File: src/rtl/operand_fetch.sv
// Decode and register-read stage ahead of the ALU: owns the 32x32 register file,
// bypasses same-cycle write-back, and presents ALU operands from one output register.
module operand_fetch #(
  parameter int unsigned DW = 32
) (
  input  logic          clk,
  input  logic          rst_n,
  input  logic          in_valid,
  output logic          in_ready,
  input  logic [31:0]   instr,
  output logic          out_valid,
  input  logic          out_ready,
  output logic [DW-1:0] data1,
  output logic [DW-1:0] data2,
  output logic [4:0]    shamt,
  output logic [5:0]    funct,
  output logic [4:0]    rd_addr,
  output logic          rd_we,
  output logic          illegal,
  input  logic          wb_en,
  input  logic [4:0]    wb_addr,
  input  logic [DW-1:0] wb_data
);

  localparam logic [5:0] OpRtype = 6'b000000;
  localparam logic [5:0] OpSlti  = 6'b101010;
  localparam logic [5:0] FnAddu  = 6'b001001;
  localparam logic [5:0] FnSubu  = 6'b001010;
  localparam logic [5:0] FnSll   = 6'b100001;
  localparam logic [5:0] FnSllv  = 6'b110101;

  logic [5:0] op, fn;
  logic [4:0] rs, rt, rd, sh;
  logic [15:0] imm;

  assign op  = instr[31:26];
  assign rs  = instr[25:21];
  assign rt  = instr[20:16];
  assign rd  = instr[15:11];
  assign sh  = instr[10:6];
  assign fn  = instr[5:0];
  assign imm = instr[15:0];

  // Register file
  logic [DW-1:0] rf_q [32];
  logic [DW-1:0] rf_d [32];
  logic          wb_hit;

  assign wb_hit = wb_en && (wb_addr != 5'd0);

  always_comb begin
    rf_d = rf_q;
    if (wb_hit) rf_d[wb_addr] = wb_data;
  end

  always_ff @(posedge clk or negedge rst_n) begin
    if (!rst_n) begin
      for (int i = 0; i < 32; i++) rf_q[i] <= '0;
    end else begin
      rf_q <= rf_d;
    end
  end

  // Read ports with write-back bypass; R0 is hardwired to zero
  logic [DW-1:0] rs_val, rt_val;

  always_comb begin
    if (rs == 5'd0)                   rs_val = '0;
    else if (wb_hit && wb_addr == rs) rs_val = wb_data;
    else                              rs_val = rf_q[rs];
  end

  always_comb begin
    if (rt == 5'd0)                   rt_val = '0;
    else if (wb_hit && wb_addr == rt) rt_val = wb_data;
    else                              rt_val = rf_q[rt];
  end

  // Decode
  logic [DW-1:0] dec_d1, dec_d2;
  logic [4:0]    dec_sh, dec_rd;
  logic [5:0]    dec_fn;
  logic          dec_ill;

  always_comb begin
    dec_d1  = '0;
    dec_d2  = '0;
    dec_sh  = 5'd0;
    dec_fn  = 6'd0;
    dec_rd  = 5'd0;
    dec_ill = 1'b0;
    if (op == OpRtype && (fn == FnAddu || fn == FnSubu)) begin
      dec_d1 = rs_val;
      dec_d2 = rt_val;
      dec_sh = sh;
      dec_fn = fn;
      dec_rd = rd;
    end else if (op == OpRtype && fn == FnSll) begin
      dec_d1 = rt_val;
      dec_sh = sh;
      dec_fn = fn;
      dec_rd = rd;
    end else if (op == OpRtype && fn == FnSllv) begin
      dec_d1 = rt_val;
      dec_d2 = rs_val;
      dec_sh = sh;
      dec_fn = fn;
      dec_rd = rd;
    end else if (op == OpSlti) begin
      dec_d1 = rs_val;
      dec_d2 = {{(DW-16){imm[15]}}, imm};
      dec_fn = OpSlti;
      dec_rd = rt;
    end else begin
      dec_ill = 1'b1;
    end
  end

  // Output pipeline register
  logic          out_valid_q, out_valid_d;
  logic [DW-1:0] data1_q, data1_d, data2_q, data2_d;
  logic [4:0]    shamt_q, shamt_d, rd_addr_q, rd_addr_d;
  logic [5:0]    funct_q, funct_d;
  logic          rd_we_q, rd_we_d, illegal_q, illegal_d;
  logic          accept;

  assign in_ready = !out_valid_q || out_ready;
  assign accept   = in_valid && in_ready;

  always_comb begin
    out_valid_d = out_valid_q;
    data1_d     = data1_q;
    data2_d     = data2_q;
    shamt_d     = shamt_q;
    funct_d     = funct_q;
    rd_addr_d   = rd_addr_q;
    rd_we_d     = rd_we_q;
    illegal_d   = illegal_q;
    if (accept) begin
      out_valid_d = 1'b1;
      data1_d     = dec_d1;
      data2_d     = dec_d2;
      shamt_d     = dec_sh;
      funct_d     = dec_fn;
      rd_addr_d   = dec_rd;
      rd_we_d     = !dec_ill && (dec_rd != 5'd0);
      illegal_d   = dec_ill;
    end else if (out_valid_q && out_ready) begin
      out_valid_d = 1'b0;
    end
  end

  always_ff @(posedge clk or negedge rst_n) begin
    if (!rst_n) begin
      out_valid_q <= 1'b0;
      data1_q     <= '0;
      data2_q     <= '0;
      shamt_q     <= 5'd0;
      funct_q     <= 6'd0;
      rd_addr_q   <= 5'd0;
      rd_we_q     <= 1'b0;
      illegal_q   <= 1'b0;
    end else begin
      out_valid_q <= out_valid_d;
      data1_q     <= data1_d;
      data2_q     <= data2_d;
      shamt_q     <= shamt_d;
      funct_q     <= funct_d;
      rd_addr_q   <= rd_addr_d;
      rd_we_q     <= rd_we_d;
      illegal_q   <= illegal_d;
    end
  end

  assign out_valid = out_valid_q;
  assign data1     = data1_q;
  assign data2     = data2_q;
  assign shamt     = shamt_q;
  assign funct     = funct_q;
  assign rd_addr   = rd_addr_q;
  assign rd_we     = rd_we_q;
  assign illegal   = illegal_q;

endmodule

File: config.mk
export PLATFORM = asap7
export DESIGN_NAME = operand_fetch
export DESIGN_NICKNAME = d
export VERILOG_FILES = /design/src/rtl/operand_fetch.sv
export SDC_FILE = /design/constraint.sdc
export NUM_CORES = 2
export LEC_CHECK = 0
export BUFFER_PORTS_ARGS = -buffer_cell BUFx4_ASAP7_75t_R
export CAP_MARGIN = 10
export CORE_ASPECT_RATIO = 2
export CORE_UTILIZATION = 55
export CORNER = BC
export CTS_CLUSTER_SIZE = 28
export DETAILED_ROUTE_END_ITERATION = 8
export PLACE_DENSITY = 0.79
export SETUP_SLACK_MARGIN = 20.0
export SYNTH_ARGS = -nofsm -noshare
export SYNTH_HDL_FRONTEND = slang
export SYNTH_SLANG_ARGS = --single-unit
File: constraint.sdc
# times in ps, capacitances in fF
create_clock -name clk -period 260 [get_ports clk]
set_input_delay 26 -clock clk [delete_from_list [all_inputs] [get_ports clk]]
set_output_delay 26 -clock clk [all_outputs]
set_load 5 [all_outputs]
# Word-level counts from Yosys, hierarchy flattened
# Cells that the tools add are included.
[totals]
regBits = 1107
latchBits = 0
mem_bits_rw = 0
rom_bits = 0
input_bits = 74
output_inout_bits = 84
wordCells = 112
memories = 0
[op_classes]
add_sub_neg = 0
multipliers = 0
n_div = 0
magnitude_cmp = 4
n_eq_ne = 7
shift = 0
n_mux = 38
bitwise_logic = 3
reduce_logical = 20
[ops]
columns = ["operator", "count"]
rows = [
  ["bitwise mux 1024 bit", 1],
  ["two-way mux 32 bit", 17],
  ["binary-select mux 32 bit (select 5 bit)", 2],
  ["demux 32 bit (select 5 bit)", 1],
  ["two-way mux 5 bit", 7],
  ["two-way mux 6 bit", 4],
  ["equality test 6 bit, second input constant", 3],
  ["greater-or-equal comparator 6 bit, second input constant", 3],
  ["inverter 5 -> 6 bit", 3],
  ["equality test 6 x 4 -> 1 bit, second input constant", 2],
  ["equality test 5 bit", 2],
  ["logical AND 1 bit", 10],
  ["logical NOT 5 bit", 2],
  ["nonzero test 5 bit", 2],
  ["logical NOT 6 bit", 1],
  ["less-than comparator 6 x 1 -> 1 bit, second input constant", 1],
  ["two-way mux 1 bit", 6],
  ["logical NOT 1 bit", 2],
  ["logical OR 1 bit", 2],
  ["nonzero test 2 bit", 1],
]

# Longest topological paths before layout
[depth]
depth_word = 10
ltp_mapped = 12
ltp_nobuf = 7

# Least setup slack after synthesis
# OpenSTA, ideal clock, no wires.
[synth_path]
path_kind = "input to register"
from = "input instr[23]"
to = "register data1_q[2], in the netlist data1[2]"
setup_ps = 14.7
arrival_time_ps = 225.7
required_time_ps = 245.3
setup_slack_ps = 19.5
cell_stages = 10
n_path_buf = 4
cell_sequence = "BUFx2 INVx1 BUFx2 BUFx2 BUFx2 OAI21x1 OA211x2 OA211x2 OAI22x1 AO31x2"
[synth_between]
elab_chain_cells = 10
word_cells_on_any_way = 13
classes_between = "eq/ne: 1; mux: 9; bitwise: 1; reduce/logical: 2"
[synth_rtl]
columns = ["element", "line_no", "rtl"]
rows = [
  ["start: declaration", "10", "input logic [31:0] instr,"],
  ["inverter 5 -> 6 bit (implied by the code)", "70", "else rs_val = rf_q[rs];"],
  ["binary-select mux 32 bit (select 5 bit)", "70", ""],
  ["two-way mux 32 bit (implied by the code) (2 in series)", "70", ""],
  ["two-way mux 32 bit", "69", "else if (wb_hit && wb_addr == rs) rs_val = wb_data;"],
  ["two-way mux 32 bit (*)", "68", "if (rs == 5'd0) rs_val = '0;"],
  ["two-way mux 32 bit", "109", "end else if (op == OpSlti) begin"],
  ["two-way mux 32 bit", "103", "end else if (op == OpRtype && fn == FnSllv) begin"],
  ["two-way mux 32 bit", "98", "end else if (op == OpRtype && fn == FnSll) begin"],
  ["two-way mux 32 bit (*)", "92", "if (op == OpRtype && (fn == FnAddu || fn == FnSubu)) begin"],
  ["end signal: assignment", "165", "data1_q <= data1_d;"],
  ["end: declaration", "121", "logic [DW-1:0] data1_q, data1_d, data2_q, data2_d;"],
]
# Every way passes the cells marked *; elsewhere a longest branch is shown, timed or not. The select of a mux whose other input is x is not followed.
# A chain may end at the register's enable or synchronous reset.

# Worst setup path in the final report
[layout_path]
from = "register out_valid_q, in the netlist out_valid"
to = "register data2_q[12], in the netlist data2[12]"
[layout_between]
elab_chain_cells = 3
[layout_rtl]
columns = ["element", "line_no", "rtl"]
rows = [
  ["start: declaration", "120", "logic out_valid_q, out_valid_d;"],
  ["start signal: assignment", "164", "out_valid_q <= out_valid_d;"],
  ["logical NOT 1 bit", "127", "assign in_ready = !out_valid_q || out_ready;"],
  ["logical OR 1 bit", "127", ""],
  ["logical AND 1 bit", "128", "assign accept = in_valid && in_ready;"],
  ["end signal: assignment", "166", "data2_q <= data2_d;"],
  ["end: declaration", "121", ""],
]
# Every way passes these cells.

==> impl_metrics.yaml <==
yosys:
  ys_ff_latch: 1074
  synth_cell_type_count: 42
  synthCells: 7748
  yosysSeqAreaShare: 0.409
  yosysWarnings: 1
  syn_area_um2: 997
  ys_async_sr_fraction: 1.00
  synthFlopType: "DFFASRHQNx1"
  avgSynthCellArea_um2: 0.129
global_route:
  grt_pass1_vias: 70600
  use_m2: 0.366
  grt_pass1_wl_um: 44400
  grt.overflow.total: 0
  grt.busiest_layer: "M3"
  grt_max_degree: 90
  grtUsageTotal: 0.182
  gr-usage-m3: 0.396
  m4_usage: 0.0533
critical_path:
  path_class: "register to register"
  r2r_slack_ps: 26
  reg2reg_depth: 10
  r2r-start: "out_valid"
  worstPathRequired_ps: 326
  endpoint_kind: "register"
  crit_arrival_ps: 300
  worst_r2r_endpoint: "data2[12]"
  startpoint_type: "register"
  cp_max_fo: 41
clock_network:
  clock_latency_ps: 78
  cts.sinks: 1074
  cts_tree: "done"
  cts_root_buffer: "BUFx16f"
  h-tree-depth: 2
  clk_pin_slew_worst_paths_ps: 20
  ctsLongestPathBuffers: 3
  cts_buffers: 48
  postCtsSetupBuffers: 0
drt:
  antenna_left: 0
  wl_per_cell_um: 3.28
  drc: 0
  num_vias: 81600
  vias_per_cell: 8.53
  initialDrtViolationCount: 3084
  dr.pass1.iters: 6
  wirelength_um: 31400
placement:
  numPortBuffers: 157
  hpwl_um: 21800
  place_inst: 9317
  pre_cts_slack_ps: -9.04
  gp_congestion: 0.654
timing:
  tightest_slew_ps: 223
  clock.fmax_mhz: 4270
  relSlewSlack: 0.302
  period_needed_ps: 234
  setup_viol_count_final: 0
  setup_slack_ps: 25.6
  finalHoldViolCount: 0
  finalCritPeriodShare: 0.901
  rsz0062_at_grt: "no"
  finalSetupTns_ps: 0
  slew_viol_final: 0
  skew_ps: 9.69
floorplanning:
  core-area_mm2: 0.00180
  die_h_um: 62.2
  die_x_um: 32.1
  fp-row-count: 222
  io_pins: 158
  fp.dieArea_mm2: 0.00200
  start_util: 0.554
pwr:
  total_leakage_power_nw: 586
  power_density_mw_per_mm2: 18500
  ir_drop_v: 0.0108
  power.total_mw: 20.7
layout:
  drive_gt1_frac: 0.254
  instances_no_fill: 9567
  synthToLayoutAreaGrowth_pct: 12.3
  final_nets: 9051
  final_common_cell: "AO21x1"
  utilization: 0.622
  antenna_cells: 0
  final_cell_mix: "AO21x1, DFFASRHQNx1, TIEHIx1"
run:
  cap_violations: 0
min_path:
  hold_class: "primary input to async pin"
status:
  status: "finished, final reports clean"
-- cells in the mapped netlist (14+ instances only) --
cell	count	area, µm²
OR2x2	35	3.06
OA211x2	882	103
INVx1	747	32.7
AND3x1	83	7.26
AO221x1	102	14.9
OA22x2	16	2.33
DFFASRHQNx1	1074	407
OR4x1	14	1.43
AND2x2	77	6.74
AO21x1	1223	107
BUFx2	690	50.3
OR3x1	328	28.7
NOR2x1	1069	93.5
NAND2x1	906	79.3
OAI21x1	38	4.43
AO32x1	31	3.62
BUFx3	61	5.34
OA21x2	235	24.0
-- repair_timing --
| action | CTS | global route |
|---|---|---|
| endpoints found under the hold margin | 1166 | 0 |
| resized for setup | 0 | 2 |
| hold buffers | 166 | 0 |
| setup endpoints to repair | 0 | 1 |
-- power breakdown --
part | internal, mW | total, mW | switching [mW]
Sequential | 7.50 | 9.11 | 1.61
Clock | 2.78 | 5.00 | 2.21
Combinational | 3.61 | 6.61 | 3.00
Total | 13.9 | 20.7 | 6.83
-- layer usage --
metal  wire, µm  vias up  share of wire
M6           63       16         0.0020
M5         1910       58          0.061
M2         7570    44100           0.24
M4         5720     1159           0.18
M3        16100     8663           0.51
M1            -    27600              -
M7           60        -         0.0019
-- through the flow --
| stage | hold WS [ps] | area [µm²] |
|---|---|---|
| 6_report | 2.28 | 1120 |
| 5_1_grt | 4.77 | 1120 |
| 4_1_cts | 0.0533 | 1120 |
| 3_5_place_dp | 31.2 | 1080 |
| 3_3_place_gp | 31.2 | 1080 |
| 2_1_floorplan | 9.10 | 1040 |
-- worst max-delay path, cell delays in order, from the launching register on --
cell	delay, ps
DFFASRHQNx1	44
OR2x2	21
BUFx4f	21
NAND2x2	15
BUFx10	22
AOI21x1	12
AO21x1	20
OAI21x1	6
BUFx2	16
AO21x1	11
BUFx2	13
-- sequential cells by signal, summed over array words and instances (netlist names) --
| name | count |
|---|---|
| shamt | 5 |
| data2 | 32 |
| rd_we | 1 |
| funct | 5 |
| out_valid | 1 |
| rd_addr | 5 |
| illegal | 1 |
| rf_q | 992 |
| data1 | 32 |
-- area by class of cell --
| cell class | count | area [µm²] |
|---|---|---|
| Sequential cell | 1074 | 407 |
| Clock inverter | 15 | 1.55 |
| Timing Repair Buffer | 874 | 92.0 |
| Inverter | 750 | 32.9 |
| Multi-Input combinational cell | 5155 | 499 |
| Clock buffer | 69 | 24.0 |
| Tap cell | 556 | 16.2 |
| Tie cell | 1074 | 47.0 |
| Fill cell | 8878 | 680 |
-- kinds of logic (layout without fill, tap and decap cells) --
family / after synthesis / count (layout) / share of synthesized area
other cells: 1 / 1074 / 0.0000439
xor+xnor: 12 / 12 / 0.00193
buf+inv: 1518 / 1708 / 0.0914
flops: 1074 / 1074 / 0.409
compound gates: 2611 / 2611 / 0.275
simple gates: 2532 / 2532 / 0.223
-- how the worst max path moves through the flow --
| stage | startpoint | to | slack (ps) | depth (start not counted) |
|---|---|---|---|---|
| after floorplan | instr[28] | data1[10] | 21 | 9 |
| after global placement | instr[22] | data1[29] | -8 | 10 |
| after detailed placement | instr[21] | data1[16] | -9 | 10 |
| after CTS | out_valid | in_ready | 28 | 3 |
| after global routing | out_valid | data2[12] | 17 | 10 |
| final | out_valid | data2[12] | 26 | 10 |
Note: power is estimated with default switching activity, not from simulation.
